$ cat config.mk
export PLATFORM = asap7
export DESIGN_NAME = ttt_game_ctrl
export DESIGN_NICKNAME = d
export VERILOG_FILES = /design/src/rtl/ttt_game_ctrl.sv
export SDC_FILE = /design/constraint.sdc
export NUM_CORES = 1
export LEC_CHECK = 0
export BUFFER_PORTS_ARGS = -buffer_cell BUFx3_ASAP7_75t_R
export CAP_MARGIN = 5
export CORE_ASPECT_RATIO = 1.25
export CORE_UTILIZATION = 62
export CORNER = BC
export CTS_CLUSTER_SIZE = 20
export DETAILED_ROUTE_END_ITERATION = 8
export PLACE_DENSITY = 0.87
export SYNTH_ARGS = -nofsm -noshare
export SYNTH_HDL_FRONTEND = slang
export SYNTH_SLANG_ARGS = --single-unit
$ cat constraint.sdc
# times in ps, capacitances in fF
create_clock -name clk -period 470 [get_ports clk]
set_input_delay 47 -clock clk [delete_from_list [all_inputs] [get_ports clk]]
set_output_delay 47 -clock clk [all_outputs]
set_load 0.5 [all_outputs]
$ cat src/rtl/ttt_game_ctrl.sv
`default_nettype none
// =============================================================================
//  ttt_game_ctrl : tic-tac-toe game sequencer with board, turns, timeout, scores
//  Revision      : 1.0
// =============================================================================

module ticTacToeWin (
    input  logic [8:0] grid_marked,
    input  logic [8:0] grid_x,
    output logic       someone_won,
    output logic       player_x_won
);
    localparam logic [7:0][8:0] c_line_mask = {
        9'b111_000_000, 9'b000_111_000, 9'b000_000_111,
        9'b100_100_100, 9'b010_010_010, 9'b001_001_001,
        9'b100_010_001, 9'b001_010_100
    };

    logic [7:0] w_x_line;
    logic [7:0] w_o_line;
    logic [8:0] w_grid_x;
    logic [8:0] w_grid_o;

    assign w_grid_x = grid_marked & grid_x;
    assign w_grid_o = grid_marked & ~grid_x;

    genvar gi;
    for (gi = 0; gi < 8; gi++) begin : g_line
        assign w_x_line[gi] = (w_grid_x & c_line_mask[gi]) == c_line_mask[gi];
        assign w_o_line[gi] = (w_grid_o & c_line_mask[gi]) == c_line_mask[gi];
    end

    assign player_x_won = |w_x_line;
    assign someone_won  = (|w_x_line) | (|w_o_line);
endmodule

module ttt_game_ctrl #(
    parameter bit X_FIRST      = 1'b1,
    parameter int TURN_TIMEOUT = 64,
    parameter int SCORE_W      = 8
) (
    input  logic               clk,
    input  logic               reset_n,
    input  logic               new_game,
    input  logic               move_valid,
    input  logic [3:0]         move_pos,
    output logic               move_ready,
    output logic               move_err,
    output logic [8:0]         grid_marked,
    output logic [8:0]         grid_x,
    output logic               turn_x,
    output logic               game_over,
    output logic               winner_x,
    output logic               winner_o,
    output logic               draw,
    output logic               forfeit,
    output logic [SCORE_W-1:0] score_x,
    output logic [SCORE_W-1:0] score_o,
    output logic [SCORE_W-1:0] score_draw
);
    localparam int TIMER_W = (TURN_TIMEOUT > 1) ? $clog2(TURN_TIMEOUT) : 1;
    localparam logic [TIMER_W-1:0] c_timer_last = TIMER_W'(TURN_TIMEOUT - 1);

    typedef enum logic [1:0] {
        S_IDLE  = 2'd0,
        S_TURN  = 2'd1,
        S_CHECK = 2'd2,
        S_DONE  = 2'd3
    } state_t;

    state_t               state_q, state_d;
    logic [8:0]           grid_marked_q, grid_marked_d;
    logic [8:0]           grid_x_q, grid_x_d;
    logic                 turn_x_q, turn_x_d;
    logic [TIMER_W-1:0]   timer_q, timer_d;
    logic                 move_err_q, move_err_d;
    logic                 winner_x_q, winner_x_d;
    logic                 winner_o_q, winner_o_d;
    logic                 draw_q, draw_d;
    logic                 forfeit_q, forfeit_d;
    logic [SCORE_W-1:0]   score_x_q, score_x_d;
    logic [SCORE_W-1:0]   score_o_q, score_o_d;
    logic [SCORE_W-1:0]   score_draw_q, score_draw_d;

    logic [8:0] w_sq;
    logic       w_legal;
    logic       w_someone_won;
    logic       w_player_x_won;

    ticTacToeWin u_win (
        .grid_marked  (grid_marked_q),
        .grid_x       (grid_x_q),
        .someone_won  (w_someone_won),
        .player_x_won (w_player_x_won)
    );

    function automatic logic [SCORE_W-1:0] sat_inc(input logic [SCORE_W-1:0] v);
        return (&v) ? v : v + SCORE_W'(1);
    endfunction

    // Positions 9..15 shift out of the 9-bit vector, so w_sq is zero for them.
    assign w_sq    = 9'b1 << move_pos;
    assign w_legal = (move_pos <= 4'd8) && ((w_sq & grid_marked_q) == 9'b0);

    always_comb begin
        state_d       = state_q;
        grid_marked_d = grid_marked_q;
        grid_x_d      = grid_x_q;
        turn_x_d      = turn_x_q;
        timer_d       = timer_q;
        move_err_d    = 1'b0;
        winner_x_d    = winner_x_q;
        winner_o_d    = winner_o_q;
        draw_d        = draw_q;
        forfeit_d     = forfeit_q;
        score_x_d     = score_x_q;
        score_o_d     = score_o_q;
        score_draw_d  = score_draw_q;

        if (new_game) begin
            state_d       = S_TURN;
            grid_marked_d = 9'b0;
            grid_x_d      = 9'b0;
            turn_x_d      = X_FIRST;
            timer_d       = '0;
            winner_x_d    = 1'b0;
            winner_o_d    = 1'b0;
            draw_d        = 1'b0;
            forfeit_d     = 1'b0;
        end else begin
            case (state_q)
                S_TURN: begin
                    if (move_valid && w_legal) begin
                        grid_marked_d = grid_marked_q | w_sq;
                        grid_x_d      = grid_x_q | (turn_x_q ? w_sq : 9'b0);
                        state_d       = S_CHECK;
                    end else if ((TURN_TIMEOUT != 0) && (timer_q == c_timer_last)) begin
                        // Player to move forfeits; an illegal move here raises no error.
                        forfeit_d  = 1'b1;
                        winner_x_d = !turn_x_q;
                        winner_o_d = turn_x_q;
                        state_d    = S_DONE;
                        if (turn_x_q) score_o_d = sat_inc(score_o_q);
                        else          score_x_d = sat_inc(score_x_q);
                    end else begin
                        move_err_d = move_valid;
                        timer_d    = timer_q + TIMER_W'(1);
                    end
                end
                S_CHECK: begin
                    if (w_someone_won) begin
                        winner_x_d = w_player_x_won;
                        winner_o_d = !w_player_x_won;
                        state_d    = S_DONE;
                        if (w_player_x_won) score_x_d = sat_inc(score_x_q);
                        else                score_o_d = sat_inc(score_o_q);
                    end else if (grid_marked_q == 9'h1FF) begin
                        draw_d       = 1'b1;
                        state_d      = S_DONE;
                        score_draw_d = sat_inc(score_draw_q);
                    end else begin
                        turn_x_d = !turn_x_q;
                        timer_d  = '0;
                        state_d  = S_TURN;
                    end
                end
                S_IDLE:  state_d = S_IDLE;
                S_DONE:  state_d = S_DONE;
                default: state_d = S_IDLE;
            endcase
        end
    end

    always_ff @(posedge clk or negedge reset_n) begin
        if (!reset_n) begin
            state_q       <= S_IDLE;
            grid_marked_q <= 9'b0;
            grid_x_q      <= 9'b0;
            turn_x_q      <= X_FIRST;
            timer_q       <= '0;
            move_err_q    <= 1'b0;
            winner_x_q    <= 1'b0;
            winner_o_q    <= 1'b0;
            draw_q        <= 1'b0;
            forfeit_q     <= 1'b0;
            score_x_q     <= '0;
            score_o_q     <= '0;
            score_draw_q  <= '0;
        end else begin
            state_q       <= state_d;
            grid_marked_q <= grid_marked_d;
            grid_x_q      <= grid_x_d;
            turn_x_q      <= turn_x_d;
            timer_q       <= timer_d;
            move_err_q    <= move_err_d;
            winner_x_q    <= winner_x_d;
            winner_o_q    <= winner_o_d;
            draw_q        <= draw_d;
            forfeit_q     <= forfeit_d;
            score_x_q     <= score_x_d;
            score_o_q     <= score_o_d;
            score_draw_q  <= score_draw_d;
        end
    end

    assign move_ready  = (state_q == S_TURN);
    assign game_over   = (state_q == S_DONE);
    assign move_err    = move_err_q;
    assign grid_marked = grid_marked_q;
    assign grid_x      = grid_x_q;
    assign turn_x      = turn_x_q;
    assign winner_x    = winner_x_q;
    assign winner_o    = winner_o_q;
    assign draw        = draw_q;
    assign forfeit     = forfeit_q;
    assign score_x     = score_x_q;
    assign score_o     = score_o_q;
    assign score_draw  = score_draw_q;
endmodule

`default_nettype wire

==> flow_metrics.env, run 1 <==
export IMPL_synth_to_layout_area_growth_pct=18.7
export IMPL_cts_resized=0
export IMPL_timing_rr_start="grid_marked[0]"
export IMPL_synth_seq_area_share_pct=43.5
export IMPL_worst_pin_slew_ps=133
export IMPL_io_pins=58
export IMPL_setup_worst_path_end_class="flop"
export IMPL_clk_pin_slew_ps=38
export IMPL_synth_cell_types=35
export IMPL_buffer_ports_inserted=57
export IMPL_cts_root_buf="BUFx2"
export IMPL_max_clock_path_buffers=2
export IMPL_finalSetupViolCount=0
export IMPL_detailed_place_area_um2=57.2
export IMPL_rows=36
export IMPL_aggregate_negative_setup_slack_ps=0
export IMPL_design_power_total_uw=389
export IMPL_grt_overflow=0
export IMPL_cp_data_required_time_ps=499
export IMPL_setup_worst_path_start_class="flop"
export IMPL_run_status="finished clean"
export IMPL_grtUsageTotal_pct=10.4
export IMPL_drtPass1Iterations=4
export IMPL_tritoncts="done"
export IMPL_final_period_minus_worst_setup_slack_ps=280
export IMPL_worst_ep_arrival_time_ps=309
export IMPL_maxClockFrequency_ghz=3.57
export IMPL_cp_slowest_cell="DFFASRHQNx1"
export IMPL_post_route_drc_count=0
export IMPL_insertedDiodeCount=0
export IMPL_viasPerCell=6.78
export IMPL_die_h_um=11.9
export IMPL_post_drt_wl_per_cell_um=1.84
export IMPL_start_util_pct=63.7
export IMPL_clk_latency_ps=44
export IMPL_htreeDepth=2
export IMPL_post_dp_hpwl_um=762
export IMPL_yosys_register_bits=56
export IMPL_m4_wirelength_um=99
export IMPL_wl_m3_um=532
export IMPL_peakVddDrop_mv=1.90
export IMPL_commonest_non_fill_non_tap_cells_in_the_layout="67 x INVx1, 57 x BUFx3, 56 x DFFASRHQNx1, 56 x TIEHIx1, 26 x OR4x1"
export IMPL_finish_instance_area_um2=57.9
export IMPL_die_w_um=9.94
export IMPL_fin_clk_skew_ps=5.76
export IMPL_final_antenna_net_count=0
export IMPL_detailedRoute_firstIterationViolations=140
export IMPL_crit_path_max_fanout=10
export IMPL_share_of_cells_above_drive_strength_1_pct=25.2
export IMPL_worst_hold_endpoint="move_err"
export IMPL_power_per_cell_area_nw_per_um2=6720
export IMPL_gp_congestion=0.559
export IMPL_postSynthAreaPerCell_um2=0.137
export IMPL_reg2reg_slack_ps=190
export IMPL_post_route_period_util_pct=59.5
export IMPL_layout_cells_most_common="INVx1"
export IMPL_number_of_vias_after_detailed_routing=3634
export IMPL_cap_viol_max_count=0
export IMPL_rsz_0062_raised_after_global_routing="false"
export IMPL_first_global_vias=3397
export IMPL_wire_length_of_the_first_global_routing_pass_um=1610
export IMPL_routed_wirelength_um=988
export IMPL_worst_path_largest_cell_delay_ps=73
export IMPL_cts_hold_buffers=0
export IMPL_hold_path_depth=2
export IMPL_dp_cells=528
export IMPL_flip_flop_cell_with_the_highest_count_after_synthesis="DFFASRHQNx1"
export IMPL_post_synthesis_instance_area_um2=48.8
export IMPL_hold_viol_final=0
export IMPL_route_layer_m2_wl_um=328
export IMPL_cts_repair_timing_setup_buffer_count=0
export IMPL_inserted_clock_buffers=5
export IMPL_yosys_warnings=1
export IMPL_async_reset_ff_share_pct=100
export IMPL_r2r_worst_path_cells=7
export IMPL_worst_r2r_endpoint="score_o[5]"
export IMPL_timing_critical_path_cells="OR4x1 > AND2x2 > OA33x2 > AND5x2 > AOI221x1 > AND5x1 > XNOR2x1"
export IMPL_core_area_um2=76.6
export IMPL_final_max_slew_viol_count=0
export IMPL_worst_setup_path_type="reg2reg"
export IMPL_final_hold_slack_ps=8.38
export IMPL_power_leakage_uw=0.0308
export IMPL_post_layout_nonfiller_instances=536
export IMPL_cts_num_sinks=56
export IMPL_max_slew_margin_pct=58.5
export IMPL_nets=471
export IMPL_die_area_um2=118
export IMPL_worst_hold_path_type="in2reg"
export IMPL_grt_max_degree=57
export IMPL_synth_cells=355
export IMPL_min_from="move_valid"
export IMPL_fillCellCount=414
-- cell usage after synthesis, drive strengths merged, types with 6 or more instances --
cell,n,area [um2]
BUF,11,1.08
OA21,12,1.22
AND5,6,0.875
AND2,13,1.14
DFFASRHQN,56,21.2
INV,68,2.99
XNOR2,18,2.97
OR4,29,3.00
OAI21,7,0.816
NAND2,12,1.05
AND3,18,1.69
NOR2,20,1.75
AO21,22,1.92
OR3,22,1.94
AOI21,14,1.63
-- area by class of cell --
type,instances,area [um2],area share (%)
tie cells,56,2.45,4.23
multi-input cells,219,23.5,40.5
flip-flops and latches,56,21.2,36.6
repair buffers,57,4.99,8.61
clock buffers,6,0.539,0.931
well taps,72,2.10,3.62
inverters,68,2.99,5.16
clock inverters,2,0.175,0.302
-- where the power goes --
group / switching, uW / leakage, uW / internal, uW
Clock: 57.8 / 0.000500 / 27.4
Combinational: 55.0 / 0.0241 / 63.8
Sequential: 27.0 / 0.00621 / 158
Total: 140 / 0.0308 / 250
-- state kept, by name (all words and copies together), names as in the netlist --
| name | cells |
|---|---|
| grid_marked | 9 |
| grid_x | 9 |
| score_draw | 8 |
| score_o | 8 |
| score_x | 8 |
| timer_q | 6 |
| state_q | 2 |
| draw | 1 |
| forfeit | 1 |
| move_err | 1 |
| turn_x | 1 |
| winner_o | 1 |
| winner_x | 1 |
-- routing by layer --
metal / vias up / share of wire (%) / global-route usage, %
M2: 1956 / 33 / 21.7
M4: 39 / 10 / 2.48
M5: 0 / 2.7 / 2.73
M6: 0 / 0 / 0
M1: 1361 / - / -
M7: - / 0 / 0
M3: 278 / 54 / 23.3
-- worst max path at each step --
stage / start / endpoint / slack, ps
after global routing: grid_marked[0] / score_o[3] / 184
final: grid_marked[0] / score_o[5] / 190
after global placement: move_pos[1] / grid_x[4] / 202
after floorplan: grid_marked[8] / score_o[5] / 227
after detailed placement: move_pos[1] / grid_x[4] / 198
after CTS: grid_marked[0] / score_o[6] / 194
-- critical path, delay by kind of cell, from the launching register on --
family          cells  cell delay (ps)
compound gates      2               62
xor+xnor            1               17
flops               1               73
simple gates        4              109
-- through the flow --
stage | worst slack [ps] | utilization [%]
after floorplan | 227 | -
after global placement | 202 | 74.7
after detailed placement | 198 | 74.7
after CTS | 194 | 75.6
after global routing | 184 | 75.6
final | 190 | 75.6
-- cell families after synthesis --
group,after synthesis,share of synthesized area (%)
AOI/OAI and AO/OA,65,14.8
other,1,0.0896
xor gates and xnor gates,18,6.10
buffers and inverters,79,8.34
DFF,56,43.5
and+or+nand+nor,136,27.2
No activity file was read; power rests on OpenSTA's default activity.
==> inputs of run 2 (changes only) <==
Settings changed: CORE_UTILIZATION 62 to 52, PLACE_DENSITY 0.87 to 0.78.
Clock period 470 ps to 250 ps, I/O delays scaled along.
==> run 2 against run 1 <==
Net effect: the run now ends with negative setup slack unresolved; sequential power is 84% higher; register-to-register slack worse by 190 ps; wire length up 6.1%; total power grew 93%; critical path type unchanged; design area rose by 9.5%; first-iteration DRC count decreased by 52%; core utilization shrank 5.5 points; largest power group unchanged; highest routed layer unchanged; clock power rose by 89%; clock-buffer cell count is 1 lower; critical endpoint is now score_o[6]; non-clock buffer count is 54 higher; setup slack worse by 190 ps; cell count is 11% higher.
==> flow_metrics.env, run 2 (synthesized netlist as in run 1, its figures left out) <==
export IMPL_power_switching_uw=277
export IMPL_first_global_vias=3630
export IMPL_rows=39
export IMPL_post_drt_wl_per_cell_um=1.76
export IMPL_m4_wirelength_um=116
export IMPL_power_sequential_fraction_pct=45.2
export IMPL_gp_congestion=0.549
export IMPL_clkPwrFrac_pct=21.4
export IMPL_internal_power_uw=475
export IMPL_grt_max_degree=57
export IMPL_maxClockFrequency_ghz=3.93
export IMPL_post_dp_hpwl_um=819
export IMPL_violations="negative setup slack"
export IMPL_cap_viol_max_count=0
export IMPL_buffer_ports_inserted=57
export IMPL_detailedRoute_firstIterationViolations=67
export IMPL_grt_overflow=0
export IMPL_number_of_vias_after_detailed_routing=3844
export IMPL_grtUsageTotal_pct=9.48
export IMPL_worst_ep_arrival_time_ps=286
export IMPL_die_h_um=12.8
export IMPL_worst_hold_path_type="in2reg"
export IMPL_start_util_pct=54.0
export IMPL_die_w_um=10.7
export IMPL_crit_path_max_fanout=7
export IMPL_final_max_slew_viol_count=0
export IMPL_setup_worst_path_start_class="flop"
export IMPL_run_status="finished, violations left"
export IMPL_finalSetupViolCount=8
export IMPL_max_clock_path_buffers=2
export IMPL_pre_cts_ws_ps=0.136
export IMPL_max_slew_margin_pct=54.1
export IMPL_wire_length_of_the_first_global_routing_pass_um=1670
export IMPL_die_area_um2=137
export IMPL_power_per_cell_area_nw_per_um2=11900
export IMPL_setup_worst_path_end_class="flop"
export IMPL_final_antenna_net_count=0
export IMPL_final_period_minus_worst_setup_slack_ps=255
export IMPL_cts_num_sinks=56
export IMPL_io_pins=58
export IMPL_commonest_non_fill_non_tap_cells_in_the_layout="104 x BUFx3, 67 x INVx1, 56 x DFFASRHQNx1, 56 x TIEHIx1, 26 x OR4x1"
export IMPL_power_frac_comb_pct=33.4
export IMPL_clk_pin_slew_ps=42
export IMPL_worst_setup_path_type="reg2reg"
export IMPL_drtPass1Iterations=5
export IMPL_synth_to_layout_area_growth_pct=29.9
export IMPL_post_route_period_util_pct=102
export IMPL_wl_m3_um=563
export IMPL_htreeDepth=2
export IMPL_inserted_clock_buffers=5
export IMPL_peakVddDrop_mv=3.61
export IMPL_clk_latency_ps=48
export IMPL_viasPerCell=6.45
export IMPL_fin_clk_skew_ps=8.01
export IMPL_tritoncts="done"
export IMPL_reg2reg_slack_ps=-5
export IMPL_worst_pin_slew_ps=147
export IMPL_hold_viol_final=0
export IMPL_share_of_cells_above_drive_strength_1_pct=34.4
export IMPL_core_area_um2=90.4
export IMPL_route_layer_m2_wl_um=327
export IMPL_cts_root_buf="BUFx2"
export IMPL_power_leakage_uw=0.0376
export IMPL_layout_cells_most_common="BUFx3"
export IMPL_setup_slack_ps=-4.75
export IMPL_nets=525
export IMPL_cp_data_required_time_ps=281
export IMPL_final_hold_slack_ps=7.11
export IMPL_post_route_drc_count=0
export IMPL_aggregate_negative_setup_slack_ps=-20.2
export IMPL_p_sw_share_pct=36.9
export IMPL_rsz_0062_raised_after_global_routing="true"
export IMPL_insertedDiodeCount=0
export IMPL_routed_wirelength_um=1050
run 2: cell count changes in the layout (fill, tap and decap cells not counted), moves of 2 or more:
cell | before | now
BUFx3 | 57 | 104
BUFx2 | 5 | 12
AND3x1 | 17 | 13
AND3x4 | 1 | 4
AO21x1 | 22 | 20
AO21x2 | 0 | 2
run 2: power groups by stage:
stage	clock [uW]	sequential, uW	combinational [uW]
floorplan	0	347	150
global placement	0	347	245
detailed placement	0	348	247
CTS	163	340	251
global route	171	344	264
finish	161	340	252
run 2: final timing paths:
check,startpoint,to,depth (start not counted)
setup / recovery,grid_marked[8],score_o[6],7
hold / removal,new_game,winner_o,4
setup reg to reg,grid_marked[8],score_o[6],7
hold reg to reg,score_x[7],score_x[7],1
max in group asynchronous,reset_n,turn_x,3
min in group asynchronous,reset_n,score_x[2],3
run 2: repair_timing:
| item | 4_1_cts | 5_1_grt |
|---|---|---|
| pin swaps | 6 | 22 |
| setup buffers | 4 | 6 |
| gates resized for setup | 3 | 5 |
| hold buffers | 6 | 1 |
| endpoints found under the setup margin | 18 | 23 |
| hold endpoints to repair | 46 | 4 |
run 2: worst max-delay path, cell delays in order, from the launching register on:
cell         delay [ps]
DFFASRHQNx1          61
OR4x1                31
AND2x2               15
OA33x2               30
AND5x2               20
AOI221x1             28
AND5x1               37
XNOR2x1              17
run 2: through the flow:
| stage | total power [uW] | instances | utilization [%] | cell area (um2) |
|---|---|---|---|---|
| 3_3_place_gp | 592 | 571 | 67.1 | 60.6 |
| 4_1_cts | 754 | 589 | 69.1 | 62.4 |
| 2_1_floorplan | 497 | 410 | - | 51.2 |
| 6_report | 752 | 596 | 70.1 | 63.4 |
| 5_1_grt | 779 | 596 | 70.1 | 63.4 |
| 3_5_place_dp | 596 | 571 | 67.1 | 60.6 |
run 2: final cells by class:
class,instances,area (um2)
clock buffers,5,0.365
clock inverters,3,0.510
fillers,493,27.0
inverters,68,2.99
multi-input cells,219,24.0
flip-flops and latches,56,21.2
well taps,78,2.27
tie cells,56,2.45
repair buffers,111,9.61
run 2: per-layer routing:
layer	vias to the layer above	global-route usage, %	share of wire (%)
M7	-	0	0
M6	0	0	0
M5	0	3.22	3.8
M4	44	2.77	11
M3	298	20.8	54
M2	2032	19.4	31
M1	1470	-	-
==> inputs of run 3 (changes only) <==
Settings changed: RECOVER_POWER set to 25.
==> run 3 against run 2 <==
Net effect: the run still ends with negative setup slack unresolved; cell count unchanged; clock power hardly changed; critical path depth did not move; via count is the same; clock skew did not move; critical path type unchanged; largest power group unchanged; highest routed layer unchanged.
==> flow_metrics.env, run 3 (synthesized netlist as in run 1, its figures left out) <==
export IMPL_routed_wirelength_um=1050
export IMPL_worst_r2r_endpoint="score_o[6]"
export IMPL_worst_pin_slew_ps=198
export IMPL_power_per_cell_area_nw_per_um2=11900
export IMPL_grt_overflow=0
export IMPL_hold_viol_final=0
export IMPL_io_pins=58
export IMPL_nets=525
export IMPL_die_area_um2=137
export IMPL_startpoint="grid_marked[8]"
export IMPL_setup_slack_ps=-4.75
export IMPL_rows=39
export IMPL_layout_cells_most_common="BUFx3"
export IMPL_finalSetupViolCount=8
export IMPL_crit_family="simple AND/OR/NAND/NOR gates"
export IMPL_peakVddDrop_mv=3.61
export IMPL_clk_latency_ps=48
export IMPL_inserted_clock_buffers=5
export IMPL_detailedRoute_firstIterationViolations=67
export IMPL_worst_ep_arrival_time_ps=286
export IMPL_number_of_vias_after_detailed_routing=3844
export IMPL_insertedDiodeCount=0
export IMPL_commonest_non_fill_non_tap_cells_in_the_layout="103 x BUFx3, 67 x INVx1, 56 x DFFASRHQNx1, 56 x TIEHIx1, 26 x OR4x1"
export IMPL_r2r_worst_path_cells=7
export IMPL_synth_to_layout_area_growth_pct=29.9
export IMPL_tritoncts="done"
export IMPL_gp_congestion=0.549
export IMPL_violations="negative setup slack"
export IMPL_first_global_vias=3630
export IMPL_cp_slowest_cell="DFFASRHQNx1"
export IMPL_worst_path_largest_cell_delay_ps=61
export IMPL_die_h_um=12.8
export IMPL_power_leakage_uw=0.0375
export IMPL_clk_pin_slew_ps=42
export IMPL_hold_path_depth=4
export IMPL_grt_max_degree=57
export IMPL_pre_cts_ws_ps=0.136
export IMPL_timing_critical_path_cells="OR4x1 > AND2x2 > OA33x2 > AND5x2 > AOI221x1 > AND5x1 > XNOR2x1"
export IMPL_viasPerCell=6.45
export IMPL_post_drt_wl_per_cell_um=1.76
export IMPL_setup_worst_path_end_class="flop"
export IMPL_drtPass1Iterations=5
export IMPL_cts_num_sinks=56
export IMPL_crit_path_max_fanout=7
export IMPL_reg2reg_slack_ps=-5
export IMPL_worst_setup_path_type="reg2reg"
export IMPL_post_dp_hpwl_um=819
export IMPL_maxClockFrequency_ghz=3.93
export IMPL_final_period_minus_worst_setup_slack_ps=255
export IMPL_worst_hold_path_type="in2reg"
export IMPL_wire_length_of_the_first_global_routing_pass_um=1670
export IMPL_core_area_um2=90.4
export IMPL_share_of_cells_above_drive_strength_1_pct=34.4
export IMPL_cts_root_buf="BUFx2"
export IMPL_rsz_0062_raised_after_global_routing="true"
export IMPL_max_clock_path_buffers=2
export IMPL_final_max_slew_viol_count=0
export IMPL_count_of_cell_instances_traversed_by_the_critical_path=7
export IMPL_max_slew_margin_pct=38.2
export IMPL_post_route_period_util_pct=102
export IMPL_cp_data_required_time_ps=281
export IMPL_grtUsageTotal_pct=9.48
export IMPL_setup_worst_path_start_class="flop"
export IMPL_htreeDepth=2
export IMPL_worst_setup_path_endpoint="score_o[6]"
export IMPL_start_util_pct=54.0
export IMPL_cap_viol_max_count=0
export IMPL_post_route_drc_count=0
export IMPL_die_w_um=10.7
export IMPL_run_status="finished, violations left"
export IMPL_buffer_ports_inserted=57
export IMPL_fin_clk_skew_ps=8.01
export IMPL_final_antenna_net_count=0
export IMPL_cp_buffers_inverters=0
export IMPL_timing_rr_start="grid_marked[8]"
export IMPL_final_hold_slack_ps=7.11
run 3: stage by stage:
step                utilization, %  cells  total power, uW  setup TNS [ps]  area (um2)
finish                        70.1    596              752           -20.2        63.4
global route                  70.1    596              779           -78.7        63.4
CTS                           69.1    589              754           -12.0        62.4
detailed placement            67.1    571              596               0        60.6
global placement              67.1    571              592               0        60.6
floorplan                        -    410              497               0        51.2
run 3: how the worst min path moves through the flow:
stage	from	endpoint	slack, ps
finish	new_game	winner_o	7
global route	new_game	winner_o	5
CTS	reset_n	score_x[2]	5
detailed placement	move_valid	move_err	37
global placement	move_valid	move_err	37
floorplan	reset_n	turn_x	-0.8
run 3: final cells by class:
cell class              instances  area (um2)
fillers                       492        27.0
multi-input cells             219        24.0
flip-flops and latches         56        21.2
repair buffers                111        9.59
inverters                      68        2.99
tie cells                      56        2.45
well taps                      78        2.27
clock inverters                 3       0.510
clock buffers                   5       0.365
run 3: report_power, final:
| part | switching (uW) | leakage [uW] | internal (uW) |
|---|---|---|---|
| Sequential | 42.1 | 0.00621 | 298 |
| Combinational | 114 | 0.0309 | 137 |
| Clock | 121 | 0.000458 | 39.5 |
run 3: layer usage:
layer / routed length, um / track usage [%] / up-vias
M5: 40 / 3.22 / 0
M2: 327 / 19.4 / 2032
M4: 116 / 2.77 / 44
M6: 0 / 0 / 0
M7: 0 / 0 / -
M3: 563 / 20.8 / 298
M1: - / - / 1470
run 3: repair_timing:
item | in CTS | in global routing
setup buffers | 4 | 6
resized for setup | 3 | 5
setup endpoints to repair | 18 | 23
pin swaps | 6 | 22
hold endpoints to repair | 46 | 4
hold buffers | 6 | 1
run 3: worst reg2reg max path: stages (launching register included):
cell	delay [ps]
DFFASRHQNx1	61
OR4x1	32
AND2x2	15
OA33x2	30
AND5x2	20
AOI221x1	29
AND5x1	37
XNOR2x1	17
